`config.mk`:
```
export PLATFORM = ihp-sg13g2
export DESIGN_NAME = flow_step_ctrl
export DESIGN_NICKNAME = d
export VERILOG_FILES = /design/src/rtl/flow_pkg.sv /design/src/rtl/key_debounce.sv /design/src/rtl/flow_step_ctrl.sv
export SDC_FILE = /design/constraint.sdc
export NUM_CORES = 1
export LEC_CHECK = 0
export BUFFER_PORTS_ARGS = -buffer_cell sg13g2_buf_2
export CORE_MARGIN = 25
export CORE_UTILIZATION = 60
export CTS_CLUSTER_SIZE = 7
export DETAILED_ROUTE_END_ITERATION = 8
export PLACE_DENSITY = 0.81
export SKIP_LAST_GASP = 1
export SYNTH_ARGS = -nofsm -noshare
export SYNTH_HDL_FRONTEND = slang
export SYNTH_HIERARCHICAL = 1
export SYNTH_SLANG_ARGS = --single-unit
```
`constraint.sdc`:
```
create_clock -name clk_50M -period 1.92 [get_ports clk_50M]
set_input_delay 0.384 -clock clk_50M [delete_from_list [all_inputs] [get_ports clk_50M]]
set_output_delay 0.384 -clock clk_50M [all_outputs]
set_load 0.05 [all_outputs]
```
`src/rtl/flow_pkg.sv`:
```
// Shared types and constants for the flowing-light control stage.
package flow_pkg;

  typedef enum logic {
    RUN   = 1'b0,
    PAUSE = 1'b1
  } run_state_t;

  localparam int unsigned KEY_FASTER = 0;
  localparam int unsigned KEY_SLOWER = 1;
  localparam int unsigned KEY_PAUSE  = 2;
  localparam int unsigned NUM_KEYS   = 3;

  // Defaults for a 50 MHz clock: 20 ms debounce, 25 ms fastest step.
  localparam int unsigned DEB_CYC_DEF    = 1_000_000;
  localparam int unsigned MIN_PERIOD_DEF = 1_250_000;

  function automatic logic [31:0] step_period(input logic [31:0] min_period,
                                              input logic [4:0]  shift);
    return min_period << shift;
  endfunction

endpackage

```
`src/rtl/key_debounce.sv`:
```
// One push-button: 2-flop synchroniser, stability counter, press pulse on 1->0.
module key_debounce
  import flow_pkg::*;
#(
  parameter int unsigned DEB_CYC = DEB_CYC_DEF
) (
  input  logic i_clk,
  input  logic i_rst_n,
  input  logic i_key_n,
  output logic o_press
);

  localparam int unsigned    CW       = (DEB_CYC > 1) ? $clog2(DEB_CYC) : 1;
  localparam logic [CW-1:0]  CNT_LAST = CW'(DEB_CYC - 1);

  logic          r_sync1;
  logic          r_sync2;
  logic          r_stable;
  logic          r_press;
  logic [CW-1:0] r_cnt;

  always_ff @(posedge i_clk or negedge i_rst_n) begin
    if (!i_rst_n) begin
      r_sync1 <= 1'b1;
      r_sync2 <= 1'b1;
    end else begin
      r_sync1 <= i_key_n;
      r_sync2 <= r_sync1;
    end
  end

  always_ff @(posedge i_clk or negedge i_rst_n) begin
    if (!i_rst_n) begin
      r_cnt    <= '0;
      r_stable <= 1'b1;
      r_press  <= 1'b0;
    end else begin
      r_press <= 1'b0;
      if (r_sync2 != r_stable) begin
        if (r_cnt == CNT_LAST) begin
          r_stable <= r_sync2;
          r_cnt    <= '0;
          // Pulse is high in the first cycle the stable state reads pressed.
          r_press  <= ~r_sync2;
        end else begin
          r_cnt <= r_cnt + 1'b1;
        end
      end else begin
        r_cnt <= '0;
      end
    end
  end

  assign o_press = r_press;

endmodule

```
`src/rtl/flow_step_ctrl.sv`:
```
// Speed level, run/pause state and step-pulse generator for the LED flow stage.
module flow_step_ctrl
  import flow_pkg::*;
#(
  parameter  int unsigned DEB_CYC    = DEB_CYC_DEF,
  parameter  int unsigned MIN_PERIOD = MIN_PERIOD_DEF,
  parameter  int unsigned LEVELS     = 8,
  parameter  int unsigned LEVEL_RST  = 3,
  localparam int unsigned LW         = $clog2(LEVELS)
) (
  input  logic                clk_50M,
  input  logic                reset_n,
  input  logic [NUM_KEYS-1:0] key_n,
  output logic                step,
  output logic [LW-1:0]       level,
  output logic                running
);

  localparam logic [LW-1:0] LEVEL_MAX  = LW'(LEVELS - 1);
  localparam logic [LW-1:0] LEVEL_INIT = LW'(LEVEL_RST);

  logic [NUM_KEYS-1:0] w_press;
  logic                w_faster;
  logic                w_slower;
  logic                w_toggle;
  logic                w_level_up;
  logic                w_level_dn;
  logic                w_level_chg;
  logic [4:0]          w_shift;
  logic [31:0]         w_period;
  logic                w_wrap;

  run_state_t  r_state;
  run_state_t  w_state_nxt;
  logic [LW-1:0] r_level;
  logic [31:0]   r_tick;
  logic          r_step;

  for (genvar gi = 0; gi < NUM_KEYS; gi++) begin : g_key
    key_debounce #(
      .DEB_CYC (DEB_CYC)
    ) u_deb (
      .i_clk   (clk_50M),
      .i_rst_n (reset_n),
      .i_key_n (key_n[gi]),
      .o_press (w_press[gi])
    );
  end

  always_comb begin
    w_faster    = w_press[KEY_FASTER];
    w_slower    = w_press[KEY_SLOWER];
    w_toggle    = w_press[KEY_PAUSE];
    w_level_up  = w_faster & ~w_slower & (r_level != LEVEL_MAX);
    w_level_dn  = w_slower & ~w_faster & (r_level != '0);
    w_level_chg = w_level_up | w_level_dn;
    w_shift     = 5'(LEVELS - 1) - 5'(r_level);
    w_period    = step_period(32'(MIN_PERIOD), w_shift);
    w_wrap      = (r_state == RUN) && (r_tick == w_period - 32'd1);
  end

  always_ff @(posedge clk_50M or negedge reset_n) begin
    if (!reset_n) begin
      r_state <= RUN;
    end else begin
      r_state <= w_state_nxt;
    end
  end

  always_comb begin
    w_state_nxt = r_state;
    if (w_toggle) begin
      w_state_nxt = (r_state == RUN) ? PAUSE : RUN;
    end
  end

  // Tick and level decisions use the pre-toggle state, so a toggle on the
  // wrap cycle still emits its step.
  always_ff @(posedge clk_50M or negedge reset_n) begin
    if (!reset_n) begin
      r_level <= LEVEL_INIT;
      r_tick  <= '0;
      r_step  <= 1'b0;
    end else begin
      r_step <= 1'b0;
      if (w_level_up) begin
        r_level <= r_level + 1'b1;
      end else if (w_level_dn) begin
        r_level <= r_level - 1'b1;
      end

      if (w_level_chg) begin
        r_tick <= '0;
      end else if (r_state == RUN) begin
        if (w_wrap) begin
          r_tick <= '0;
          r_step <= 1'b1;
        end else begin
          r_tick <= r_tick + 32'd1;
        end
      end
    end
  end

  assign step    = r_step;
  assign level   = r_level;
  assign running = (r_state == RUN);

endmodule

```
==> results of run 1 <==
==> cell type report <==
type	instances	area, um2
inverter	36	200
sequential	109	5340
fill	980	6790
multi-input combinational	600	6250
timing repair buffer	103	793
clock inverter	3	16.3
clock buffer	17	749
==> repair_timing <==
action / 4_1_cts / 5_1_grt
hold buffers: 0 / 0
endpoints found under the setup margin: 0 / 20
gates resized for setup: 0 / 1
setup buffers: 0 / 2
==> report_power, final <==
group	total [mW]	switching (mW)	internal [mW]
combinational	0.0703	0.0498	0.0204
sequential	3.10	0.0141	3.08
clock	1.89	0.640	1.25
==> metrics by stage <==
stage                     utilization (%)  setup WS (ns)  instances  power [mW]
final                                66.3          0.103        868        5.06
after global routing                 66.3        -0.0329        868        5.17
after CTS                            66.1         0.0722        866        5.08
after detailed placement             62.3         0.0956        846        3.20
after global placement               62.3          0.172        846        3.19
after floorplan                         -          0.310        808        3.15
==> worst reg2reg max path: stages, from the launching register on <==
cell and delay [ns]:
dfrbpq_1 0.23, buf_1 0.17, nand2_1 0.16, nor4_1 0.23, or3_1 0.15, and3_1 0.14
nand4_1 0.12, buf_4 0.12, buf_1 0.14, o21ai_1 0.13, a221oi_1 0.10
==> cell usage in the layout (no fill, tap or decap), types with 3 or more instances in the layout <==
| master | synthesis | layout |
|---|---|---|
| dfrbpq_1 | 109 | 109 |
| nor2_1 | 84 | 84 |
| buf_1 | 25 | 84 |
| o21ai_1 | 54 | 54 |
| nand2_1 | 49 | 49 |
| xnor2_1 | 41 | 41 |
| a21oi_1 | 40 | 40 |
| nand3_1 | 40 | 40 |
| inv_1 | 34 | 37 |
| nor4_1 | 36 | 36 |
| nor2b_1 | 34 | 34 |
| nor3_1 | 32 | 32 |
| nand4_1 | 26 | 26 |
| xor2_1 | 20 | 20 |
| nand2b_1 | 19 | 19 |
| a221oi_1 | 19 | 19 |
| buf_2 | 15 | 17 |
| and2_1 | 16 | 16 |
| buf_16 | 0 | 16 |
| and3_1 | 14 | 14 |
| mux2_1 | 13 | 13 |
| a22oi_1 | 9 | 9 |
| nand3b_1 | 7 | 7 |
| a21o_1 | 6 | 6 |
| and4_1 | 5 | 5 |
| or2_1 | 5 | 5 |
| nor4_2 | 5 | 5 |
| or4_1 | 4 | 4 |
| and4_2 | 4 | 4 |
| nor3_2 | 4 | 4 |
| or3_1 | 3 | 3 |
| and3_2 | 3 | 3 |
==> registers in the layout (all words and copies together), names as in the netlist <==
register              count
level                     3
g_key.u_deb/r_cnt        60
g_key.u_deb/r_stable      3
step                      1
r_state                   1
r_tick                   32
g_key.u_deb/r_sync2       3
g_key.u_deb/o_press       3
g_key.u_deb/r_sync1       3
==> final timing paths <==
kind / end / start / cells past startpoint / slack, ns
min reg2reg: g_key[2].u_deb/r_sync2 / g_key[2].u_deb/r_sync1 / 0 / 0.19
min: g_key[2].u_deb/r_sync2 / g_key[2].u_deb/r_sync1 / 0 / 0.19
max: r_tick[12] / level[2] / 10 / 0.10
min in group asynchronous: g_key[2].u_deb/r_cnt[18] / reset_n / 1 / 0.33
max in group asynchronous: g_key[0].u_deb/r_sync2 / reset_n / 3 / 1.08
max reg2reg: r_tick[12] / level[2] / 10 / 0.10
==> cells by family after synthesis <==
logic type | count (synthesis)
flops | 109
xor+xnor | 61
buf+inv | 99
mux | 15
simple gates | 395
compound gates | 129
==> metal layers <==
layer   up-vias  global-route usage [%]  wire, um
Metal5        -                       0        18
Metal4        6                   0.412      1690
Metal3      296                    11.2      9120
Metal2     2825                    20.8     11300
Metal1     3050                       -         -
==> results.md, run 1 <==
| Group | Result | This run |
| --- | --- | --- |
| status | Result of the run | finished, violations left |
| status | Violated checks | max-fanout violations |
| placement | Area of placed instances | 12600 um2 |
| sta | Upper clock frequency limit | 550 MHz |
| sta | Worst slew margin | 85.2% |
| floorplanning | Standard-cell rows | 37 |
| cts | Number of levels the H-tree was split into | 4 |
| drt | Drt total wl | 22100 um |
| yosys | Most numerous cell types in the synthesized netlist | 109 x dfrbpq_1, 84 x nor2_1, 54 x o21ai_1 |
| critical path | Largest driver fanout on the critical path | 8 |
| yosys | Share of cell area taken by muxes after synthesis | 2.49% |
| yosys | Area share of and/or/nand/nor cells after synthesis | 29.8% |
| critical path | Critical-path cell with the highest stage delay | dfrbpq_1 |
| yosys | Post-synthesis sequential area ratio | 42.5% |
| critical path | Worst path buffer plus inverter count | 3 |
| sta | Number of hold violations in the final report | 0 |
| yosys | Share of the synthesized netlist area taken by xor and xnor gates | 7.06% |
| critical path | Capturing element type of the critical path | flip-flop |
| power and ir drop | Power density of the placed cells | 379 nW/um2 |
| cts | Maximum clock insertion buffer count | 2 |
| drt | Via density per instance | 7.12 |
| yosys | Top cells by area in the synthesized netlist | dfrbpq_1 43%, nor2_1 4.9%, xnor2_1 4.7% |
| global route | Total congestion overflow | 0 |
| finish | N_diodes | 0 |
| yosys | Warnings, synthesis | 6 |
| yosys | Compound-gate portion of the synthesized area | 10.5% |
| floorplanning | Number of tap instances | 0 |
| yosys | Cell area after synthesis | 12600 um2 |
| sta | Minimum clock period after layout | 1.82 ns |
| drt | 1st-iter DRT viols | 615 |
| drt | Drc violations | 0 |
| global route | Pin count of the biggest net entering global routing | 17 |
| floorplanning | Horiz. Die Dim | 195 um |
| yosys | Post-synthesis instance total | 808 |
| cts | Num Clock Sinks | 109 |
| critical path | Cell class contributing the biggest share of worst-path delay | simple AND/OR/NAND/NOR gates |
| yosys | Net count after synthesis | 813 |
| sta | Final-layout worst hold slack | 0.190 ns |
| drt | Average detailed-routed wire length per instance | 25.5 um |
| min path | Kind of path behind the tightest hold check | flip-flop to flip-flop |
| sta | Number of max-slew violations in the final report | 0 |
| global route | Antenna violations before repair | 0 |
| yosys | Library cells used by synthesis | 39 |
| yosys | Dominant combinational cell family by area after synthesis | simple AND/OR/NAND/NOR gates |
| placement | Port buffer count | 9 |
| cts | Clock tree from TritonCTS | done |
| yosys | Cell with the most instances after synthesis | dfrbpq_1 |
| critical path | Delay contributed by the slowest stage of the critical path | 0.23 ns |
| yosys | Yosys reg bits | 109 |
| finish | Final Net Count | 872 |
| critical path | Critical path class | flip-flop to flip-flop |
| floorplanning | Number of top-level pins | 10 |
| floorplanning | Starting Density | 62.3% |
| drt | Remaining antenna violation count | 0 |
| sta | Measured slew at the worst slew-check pin | 0.371 ns |
| sta | Final setup skew | 0.00777 ns |
| power and ir drop | P_leak | 494 nW |
| finish | Area growth syn-to-layout | 6.36% |
| yosys | Cell taking the most area after synthesis | dfrbpq_1 |
| finish | Fraction of layout cells with a size suffix above 1 | 6.91% |
| global route | Global-route wire length before repair | 36900 um |
| sta | Sum Neg Setup Slack | 0 ns |
| power and ir drop | Worst ir drop on vdd | 8.75 mV |
| critical path | CP dominant cell by count | buf_1 |
| yosys | Fraction of synthesized cell area taken by the top area cell type | 42.5% |
| floorplanning | Die footprint | 37900 um2 |
| cts | Root buf cell | buf_8 |
| sta | Pins over their fanout limit | 1 |
| flow run | Max-cap violations | 0 |
| global route | Via count of the first global-routing pass | 5972 |
| cts | Number of clock buffers inserted by TritonCTS | 17 |
| drt | Via count | 6177 |
| placement | Dpl hpwl | 16600 um |
| global route | Total global routing track utilization | 7.84% |
| floorplanning | Chip height | 195 um |
| critical path | CP Data Required Time | 2.08 ns |
| yosys | Syn_area_per_cell | 15.5 um2 |
| finish | Design Area, Final | 13300 um2 |
| sta | Final setup viols | 0 |
| sta | Final cycle utilization of the critical path | 94.6% |
| yosys | Most instantiated flip-flop cell in the synthesis netlist | dfrbpq_1 |
| critical path | Signal arrival time at the worst endpoint | 1.98 ns |
| critical path | Worst-path cell chain | buf_1 > nand2_1 > nor4_1 > or3_1 > and3_1 > nand4_1 > buf_4 > buf_1 > o21ai_1 > a221oi_1 |
| floorplanning | Core Region | 20100 um2 |
| critical path | Crit start category | flip-flop |
| cts | Clock latency on the worst-skew pair | 0.30 ns |
| placement | RD Place Congestion | 0.520 |
| drt | 1st-pass router iterations | 7 |
| sta | Unrepaired setup endpoints after global routing | true |
| cts | Clock transition time at the flip-flop clock pins of the worst setup and hold paths | 0.03 ns |
Note: power is estimated with default switching activity, not from simulation.
==> inputs of run 2 (changes only) <==
==> constraint.sdc (replaced) <==
create_clock -name clk_50M -period 1.9 [get_ports clk_50M]
set_input_delay 0.38 -clock clk_50M [delete_from_list [all_inputs] [get_ports clk_50M]]
set_output_delay 0.38 -clock clk_50M [all_outputs]
set_load 0.05 [all_outputs]
==> run 2 against run 1 <==
  * The run still ends with max-fanout violations unresolved
  * Clock power hardly changed
  * Critical path depth stayed put
  * Global-route usage is 0.071 points lower
  * Clock skew is 0.0041 ns lower
  * Count of clock-buffer cells in the layout unchanged
==> results.md, run 2 (synthesis gave the netlist of run 1 again) <==
| Group | Result | This run | Delta |
| --- | --- | --- | --- |
| finish | Flip-flop count of the largest register, all copies and words added | 60 | unchanged |
| power and ir drop | P_leak | 494 nW | about the same |
| status | Result of the run | finished, violations left | unchanged |
| placement | Area of placed instances | 12600 um2 | about the same |
| finish | Most common library cell in the layout ignoring fill and taps | dfrbpq_1 | unchanged |
| finish | Final Net Count | 871 | was 872 |
| drt | 1st-iter DRT viols | 595 | was 615 |
| drt | Average detailed-routed wire length per instance | 25.6 um | was 25.5 um |
| floorplanning | Number of tap instances | 0 | unchanged |
| cts | Hold buffer count at cts | 0 | unchanged |
| floorplanning | Number of top-level pins | 10 | unchanged |
| min path | End point of the most critical hold path | g_key[0].u_deb/r_sync1 | was g_key[2].u_deb/r_sync2 |
| placement | Worst Setup Slack post-DPL | 0.112 ns | was 0.0956 ns |
| critical path | Delay contributed by the slowest stage of the critical path | 0.29 ns | was 0.23 ns |
| finish | Commonest cells after routing, fill and taps aside | 107 x dfrbpq_1, 84 x nor2_1, 83 x buf_1 | was 109 x dfrbpq_1, 84 x nor2_1, 84 x buf_1 |
| drt | 1st-pass router iterations | 5 | was 7 |
| sta | Final setup skew | 0.00365 ns | was 0.00777 ns |
| power and ir drop | Flop pwr share | 61.3% | was 61.2% |
| drt | Via density per instance | 7.19 | was 7.12 |
| min path | Kind of path behind the tightest hold check | input pin to flip-flop | was flip-flop to flip-flop |
| finish | Area taken by flip-flops and latches | 5340 um2 | about the same |
| flow run | Max-cap violations | 0 | unchanged |
| min path | Launch instance of the worst min-delay path | key_n[0] | was g_key[2].u_deb/r_sync1 |
| finish | Largest registers | g_key.u_deb/r_cnt x60, r_tick x32 | unchanged |
| power and ir drop | Internal power contribution | 4.40 mW | was 4.35 mW |
| power and ir drop | Worst ir drop on vdd | 10.9 mV | was 8.75 mV |
| critical path | Number of cells on the worst reg-to-reg path | 10 | unchanged |
| cts | Num Clock Sinks | 109 | unchanged |
| critical path | Worst path buffer plus inverter count | 3 | unchanged |
| finish | Filler cell count in the final layout | 972 | was 980 |
| floorplanning | Core Region | 20100 um2 | unchanged |
| floorplanning | Horiz. Die Dim | 195 um | unchanged |
| sta | Unrepaired setup endpoints after global routing | false | was true |
| status | Violated checks | max-fanout violations | unchanged |
| drt | Drt total wl | 22200 um | was 22100 um |
| cts | Clock tree from TritonCTS | done | unchanged |
| critical path | Critical-path cell with the highest stage delay | or4_1 | was dfrbpq_1 |
| sta | Measured slew at the worst slew-check pin | 0.343 ns | was 0.371 ns |
| critical path | Crit start category | flip-flop | unchanged |
| sta | Number of hold violations in the final report | 0 | unchanged |
| critical path | Capturing element type of the critical path | flip-flop | unchanged |
| drt | Drc violations | 0 | unchanged |
| cts | Clock latency on the worst-skew pair | 0.29 ns | was 0.30 ns |
| global route | Via count of the first global-routing pass | 5843 | was 5972 |
| cts | Number of levels the H-tree was split into | 4 | unchanged |
| placement | Port buffer count | 9 | unchanged |
| global route | Pin count of the biggest net entering global routing | 17 | unchanged |
| global route | Total global routing track utilization | 7.77% | was 7.84% |
| floorplanning | Standard-cell rows | 37 | unchanged |
| power and ir drop | Switching power | 703 uW | was 704 uW |
| sta | Final cycle utilization of the critical path | 91.6% | was 94.6% |
| cts | Number of clock buffers inserted by TritonCTS | 17 | unchanged |
| power and ir drop | Overall Power | 5.10 mW | was 5.06 mW |
| critical path | Signal arrival time at the worst endpoint | 1.90 ns | was 1.98 ns |
| sta | Final worst-path setup slack | 0.160 ns | was 0.103 ns |
| floorplanning | Die footprint | 37900 um2 | unchanged |
| floorplanning | Chip height | 195 um | unchanged |
| cts | Clock transition time at the flip-flop clock pins of the worst setup and hold paths | 0.03 ns | about the same |
| min path | Worst hold stages | 2 | was 0 |
| critical path | CP dominant cell by count | o21ai_1 | was buf_1 |
| critical path | Start of the worst register-to-register path | level[2] | unchanged |
| finish | Design Area, Final | 13400 um2 | was 13300 um2 |
| placement | Number of cells in the design after placement | 847 | was 846 |
| drt | Via count | 6236 | was 6177 |
| power and ir drop | Power density of the placed cells | 382 nW/um2 | was 379 nW/um2 |
| floorplanning | Starting Density | 62.3% | unchanged |
| critical path | Register-to-register setup slack | 0.16 ns | was 0.10 ns |
| drt | Remaining antenna violation count | 0 | unchanged |
| critical path | CP Data Required Time | 2.06 ns | was 2.08 ns |
| power and ir drop | Proportion of power drawn by combinational gates | 1.4% | about the same |
| critical path | Worst-path cell chain | buf_8 > buf_1 > xor2_1 > a21oi_1 > o21ai_1 > o21ai_1 > or4_1 > buf_1 > o21ai_1 > a221oi_1 | was buf_1 > nand2_1 > nor4_1 > or3_1 > and3_1 > nand4_1 > buf_4 > buf_1 > o21ai_1 > a221oi_1 |
| critical path | Critical path class | flip-flop to flip-flop | unchanged |
| finish | Fin cells | 867 | was 868 |
| global route | Total congestion overflow | 0 | unchanged |
| sta | Final setup viols | 0 | unchanged |
| sta | Pins over their fanout limit | 1 | unchanged |
| critical path | Cell class contributing the biggest share of worst-path delay | compound AO/OA/AOI/OAI gates | was simple AND/OR/NAND/NOR gates |
| global route | Global-route wire length before repair | 36600 um | was 36900 um |
| sta | Minimum clock period after layout | 1.74 ns | was 1.82 ns |
| cts | Maximum clock insertion buffer count | 2 | unchanged |
| finish | Core Util, Final | 66.4% | was 66.3% |
| cts | Root buf cell | buf_8 | unchanged |
| finish | Fraction of layout cells with a size suffix above 1 | 7.15% | was 6.91% |
| placement | RD Place Congestion | 0.497 | was 0.520 |
| critical path | Largest driver fanout on the critical path | 8 | unchanged |
| critical path | R2R Path End | r_tick[23] | was r_tick[12] |
| sta | Worst slew margin | 86.3% | was 85.2% |
| global route | Antenna violations before repair | 0 | unchanged |
| finish | Area growth syn-to-layout | 6.59% | was 6.36% |
| sta | Sum Neg Setup Slack | 0 ns | unchanged |
| finish | Register with the highest flop count | g_key.u_deb/r_cnt | unchanged |
| sta | Upper clock frequency limit | 575 MHz | was 550 MHz |
| power and ir drop | Power share of the clock group | 37.3% | was 37.4% |
| placement | Dpl hpwl | 16600 um | about the same |
| sta | Number of max-slew violations in the final report | 0 | unchanged |
| critical path | Cell count along the critical path | 10 | unchanged |
| sta | Final-layout worst hold slack | 0.191 ns | was 0.190 ns |
| finish | Total area of multi-input combinational cells | 6250 um2 | unchanged |
| finish | N_diodes | 0 | unchanged |
| power and ir drop | Sw frac | 13.8% | was 13.9% |
## run 2: changes by cell type in the layout (fill, tap and decap cells not counted)
cell      before  now
dfrbpq_2       0    2
buf_2         17   16
buf_8          1    4
buf_4          2    0
buf_1         84   83
dfrbpq_1     109  107
## run 2: repair_timing
action                                  4_1_cts  5_1_grt
endpoints found under the hold margin         0        0
resized for setup                             0        5
endpoints found under the setup margin        0       15
setup buffers                                 0        0
## run 2: power groups by stage
stage          Clock [mW]  Sequential [mW]  Combinational, mW
6_report             1.90             3.13             0.0705
5_1_grt              2.01             3.13             0.0790
4_1_cts              1.93             3.13             0.0718
3_5_place_dp            0             3.16             0.0714
3_3_place_gp            0             3.16             0.0681
2_1_floorplan           0             3.16             0.0252
## run 2: layout make-up
cell class                      instances  area share (%)
Clock inverter                          3           0.122
Inverter                               36            1.49
Timing Repair Buffer                  102            6.12
Clock buffer                           17            5.60
Sequential cell                       109            39.9
Multi-Input combinational cell        600            46.7
## run 2: worst max-delay path by stage
stage / from / end / slack [ns]
floorplan: level[2] / r_tick[13] / 0.29
global placement: level[2] / r_tick[21] / 0.21
detailed placement: level[1] / r_tick[22] / 0.11
CTS: level[2] / r_tick[24] / 0.09
global route: level[2] / r_tick[24] / 0.04
finish: level[2] / r_tick[23] / 0.16
## run 2: metal layers
| layer | global-route usage, % | wire length (um) | vias up |
|---|---|---|---|
| Metal5 | 0 | 77 | - |
| Metal4 | 0.149 | 1490 | 14 |
| Metal3 | 11.0 | 8990 | 309 |
| Metal2 | 21.0 | 11700 | 2875 |
| Metal1 | - | - | 3038 |
==> inputs of run 3 (changes only) <==
--- a/config.mk
+++ b/config.mk
@@ -11,6 +11,7 @@
 export CTS_CLUSTER_SIZE = 7
 export DETAILED_ROUTE_END_ITERATION = 8
 export PLACE_DENSITY = 0.81
+export RECOVER_POWER = 50
 export SKIP_LAST_GASP = 1
 export SYNTH_ARGS = -nofsm -noshare
 export SYNTH_HDL_FRONTEND = slang
==> run 3 against run 2 <==
  * The run still ends with max-fanout violations unresolved
  * Critical path depth unchanged
  * Sequential power about the same
  * Non-clock buffer count stayed put
  * First-iteration DRC count unchanged
  * Cell count is the same
  * Global-route usage is the same
  * Largest cell class unchanged
  * Highest routed layer unchanged
==> results.md, run 3 (synthesis gave the netlist of run 1 again) <==
| Group | Result | This run | Delta |
| --- | --- | --- | --- |
| min path | Kind of path behind the tightest hold check | input pin to flip-flop | unchanged |
| power and ir drop | Worst ir drop on vdd | 10.9 mV | about the same |
| power and ir drop | Switching power | 703 uW | about the same |
| cts | Post-cts gate resize count | 0 | unchanged |
| sta | Worst slew margin | 86.3% | about the same |
| finish | Commonest cells after routing, fill and taps aside | 107 x dfrbpq_1, 84 x nor2_1, 84 x buf_1 | was 107 x dfrbpq_1, 84 x nor2_1, 83 x buf_1 |
| sta | Pins over their fanout limit | 1 | unchanged |
| finish | Core Util, Final | 66.4% | about the same |
| global route | Global-route wire length before repair | 36600 um | unchanged |
| cts | Clock transition time at the flip-flop clock pins of the worst setup and hold paths | 0.03 ns | about the same |
| cts | Clock tree from TritonCTS | done | unchanged |
| sta | Sum Neg Setup Slack | 0 ns | unchanged |
| global route | Total congestion overflow | 0 | unchanged |
| critical path | Capturing element type of the critical path | flip-flop | unchanged |
| drt | Routed Metal4 length | 1530 um | was 1490 um |
| sta | Final cycle utilization of the critical path | 91.7% | was 91.6% |
| critical path | Critical path class | flip-flop to flip-flop | unchanged |
| drt | 1st-pass router iterations | 4 | was 5 |
| placement | Dpl hpwl | 16600 um | unchanged |
| power and ir drop | Power share of the clock group | 37.3% | about the same |
| global route | Pin count of the biggest net entering global routing | 17 | unchanged |
| finish | Flip-flop count of the largest register, all copies and words added | 60 | unchanged |
| placement | Port buffer count | 9 | unchanged |
| critical path | Delay contributed by the slowest stage of the critical path | 0.29 ns | about the same |
| sta | Unrepaired setup endpoints after global routing | false | unchanged |
| floorplanning | Standard-cell rows | 37 | unchanged |
| critical path | Crit start category | flip-flop | unchanged |
| cts | Post-CTS Setup Inserts | 0 | unchanged |
| critical path | Signal arrival time at the worst endpoint | 1.91 ns | was 1.90 ns |
| sta | Upper clock frequency limit | 574 MHz | was 575 MHz |
| sta | Number of hold violations in the final report | 0 | unchanged |
| drt | Average detailed-routed wire length per instance | 25.6 um | about the same |
| cts | Number of clock buffers inserted by TritonCTS | 17 | unchanged |
| finish | Register with the highest flop count | g_key.u_deb/r_cnt | unchanged |
| drt | Via count | 6237 | was 6236 |
| sta | Measured slew at the worst slew-check pin | 0.343 ns | about the same |
| sta | Final setup viols | 0 | unchanged |
| cts | Root buf cell | buf_8 | unchanged |
| power and ir drop | Internal power contribution | 4.40 mW | about the same |
| status | Result of the run | finished, violations left | unchanged |
| drt | Via density per instance | 7.19 | about the same |
| finish | Largest registers | g_key.u_deb/r_cnt x60, r_tick x32 | unchanged |
| drt | Metal3 wirelength from detailed routing | 9040 um | was 8990 um |
| floorplanning | Core Region | 20100 um2 | unchanged |
| finish | Fraction of layout cells with a size suffix above 1 | 7.04% | was 7.15% |
| cts | Num Clock Sinks | 109 | unchanged |
| critical path | Critical-path cell with the highest stage delay | or4_1 | unchanged |
| power and ir drop | Sw frac | 13.8% | about the same |
| finish | Filler cell count in the final layout | 973 | was 972 |
| power and ir drop | Proportion of power drawn by combinational gates | 1.4% | about the same |
| drt | DR top layer | Metal5 | unchanged |
| drt | Drc violations | 0 | unchanged |
| sta | Minimum clock period after layout | 1.74 ns | about the same |
| sta | Final setup skew | 0.00403 ns | was 0.00365 ns |
| floorplanning | Die footprint | 37900 um2 | unchanged |
| status | Violated checks | max-fanout violations | unchanged |
| cts | Number of levels the H-tree was split into | 4 | unchanged |
| drt | Wire length the detailed router placed on Metal2 | 11600 um | was 11700 um |
| floorplanning | Number of top-level pins | 10 | unchanged |
| drt | Drt total wl | 22200 um | about the same |
| finish | N_diodes | 0 | unchanged |
| floorplanning | Number of tap instances | 0 | unchanged |
| critical path | CP Data Required Time | 2.06 ns | about the same |
| floorplanning | Chip height | 195 um | unchanged |
| drt | Remaining antenna violation count | 0 | unchanged |
| sta | Number of max-slew violations in the final report | 0 | unchanged |
| critical path | Worst-path cell chain | buf_8 > buf_1 > xor2_1 > a21oi_1 > o21ai_1 > o21ai_1 > or4_1 > buf_1 > o21ai_1 > a221oi_1 | unchanged |
| global route | Via count of the first global-routing pass | 5843 | unchanged |
| power and ir drop | P_leak | 494 nW | about the same |
| critical path | CP dominant cell by count | o21ai_1 | unchanged |
| global route | Total global routing track utilization | 7.77% | unchanged |
| cts | Hold buffer count at cts | 0 | unchanged |
| critical path | Largest driver fanout on the critical path | 8 | unchanged |
| cts | Clock latency on the worst-skew pair | 0.29 ns | about the same |
| finish | Most common library cell in the layout ignoring fill and taps | dfrbpq_1 | unchanged |
| power and ir drop | Flop pwr share | 61.3% | about the same |
| finish | Area growth syn-to-layout | 6.58% | was 6.59% |
| cts | Maximum clock insertion buffer count | 2 | unchanged |
| floorplanning | Horiz. Die Dim | 195 um | unchanged |
| flow run | Max-cap violations | 0 | unchanged |
| global route | Antenna violations before repair | 0 | unchanged |
| placement | RD Place Congestion | 0.497 | unchanged |
| placement | Worst Setup Slack post-DPL | 0.112 ns | unchanged |
| power and ir drop | Power density of the placed cells | 382 nW/um2 | about the same |
| floorplanning | Starting Density | 62.3% | unchanged |
| drt | 1st-iter DRT viols | 595 | unchanged |
| sta | Final worst-path setup slack | 0.157 ns | was 0.160 ns |
| finish | Final Net Count | 871 | unchanged |
-- run 3: area by class of cell --
class	instances	area [um2]	share of cell area, %
clock buffers	17	749	5.60
flip-flops and latches	109	5340	39.9
clock inverters	3	16.3	0.122
inverters	36	200	1.49
repair buffers	102	816	6.10
multi-input cells	600	6250	46.7
-- run 3: critical path: cells and delay by family, from the launching register on --
| family | cells | cell delay [ns] |
|---|---|---|
| AND/OR/NAND/NOR | 1 | 0.29 |
| AO/OA/AOI/OAI | 5 | 0.50 |
| flip-flops | 1 | 0.23 |
| XOR/XNOR | 1 | 0.14 |
| buffers and inverters | 3 | 0.45 |
-- run 3: path summary, 6_finish.rpt --
kind	startpoint	endpoint	slack [ns]	cells past startpoint
worst max register to register	level[2]	r_tick[23]	0.16	10
worst min register to register	g_key[0].u_deb/r_sync1	g_key[0].u_deb/r_sync2	0.19	0
worst max-delay path	level[2]	r_tick[23]	0.16	10
min in group asynchronous	reset_n	g_key[2].u_deb/r_cnt[18]	0.36	1
worst min-delay path	key_n[0]	g_key[0].u_deb/r_sync1	0.19	2
max in group asynchronous	reset_n	r_tick[6]	1.00	3
-- run 3: power groups by stage --
| stage | sequential, mW | combinational [mW] | clock (mW) |
|---|---|---|---|
| 2_1_floorplan | 3.16 | 0.0252 | 0 |
| 3_3_place_gp | 3.16 | 0.0681 | 0 |
| 3_5_place_dp | 3.16 | 0.0714 | 0 |
| 4_1_cts | 3.13 | 0.0718 | 1.93 |
| 5_1_grt | 3.13 | 0.0788 | 2.01 |
| 6_report | 3.13 | 0.0703 | 1.90 |
-- run 3: per-stage QoR --
stage,instances,total power [mW],hold WS (ns),instance area [um2]
6_report,867,5.10,0.190,13400
5_1_grt,867,5.22,0.168,13400
4_1_cts,867,5.13,0.172,13400
3_5_place_dp,847,3.23,0.186,12600
3_3_place_gp,847,3.22,0.185,12600
2_1_floorplan,808,3.18,0.184,12600
-- run 3: routing by layer --
| metal | track usage, % | vias up |
|---|---|---|
| Metal1 | - | 3038 |
| Metal2 | 21.0 | 2876 |
| Metal3 | 11.0 | 315 |
| Metal4 | 0.149 | 8 |
| Metal5 | 0 | - |
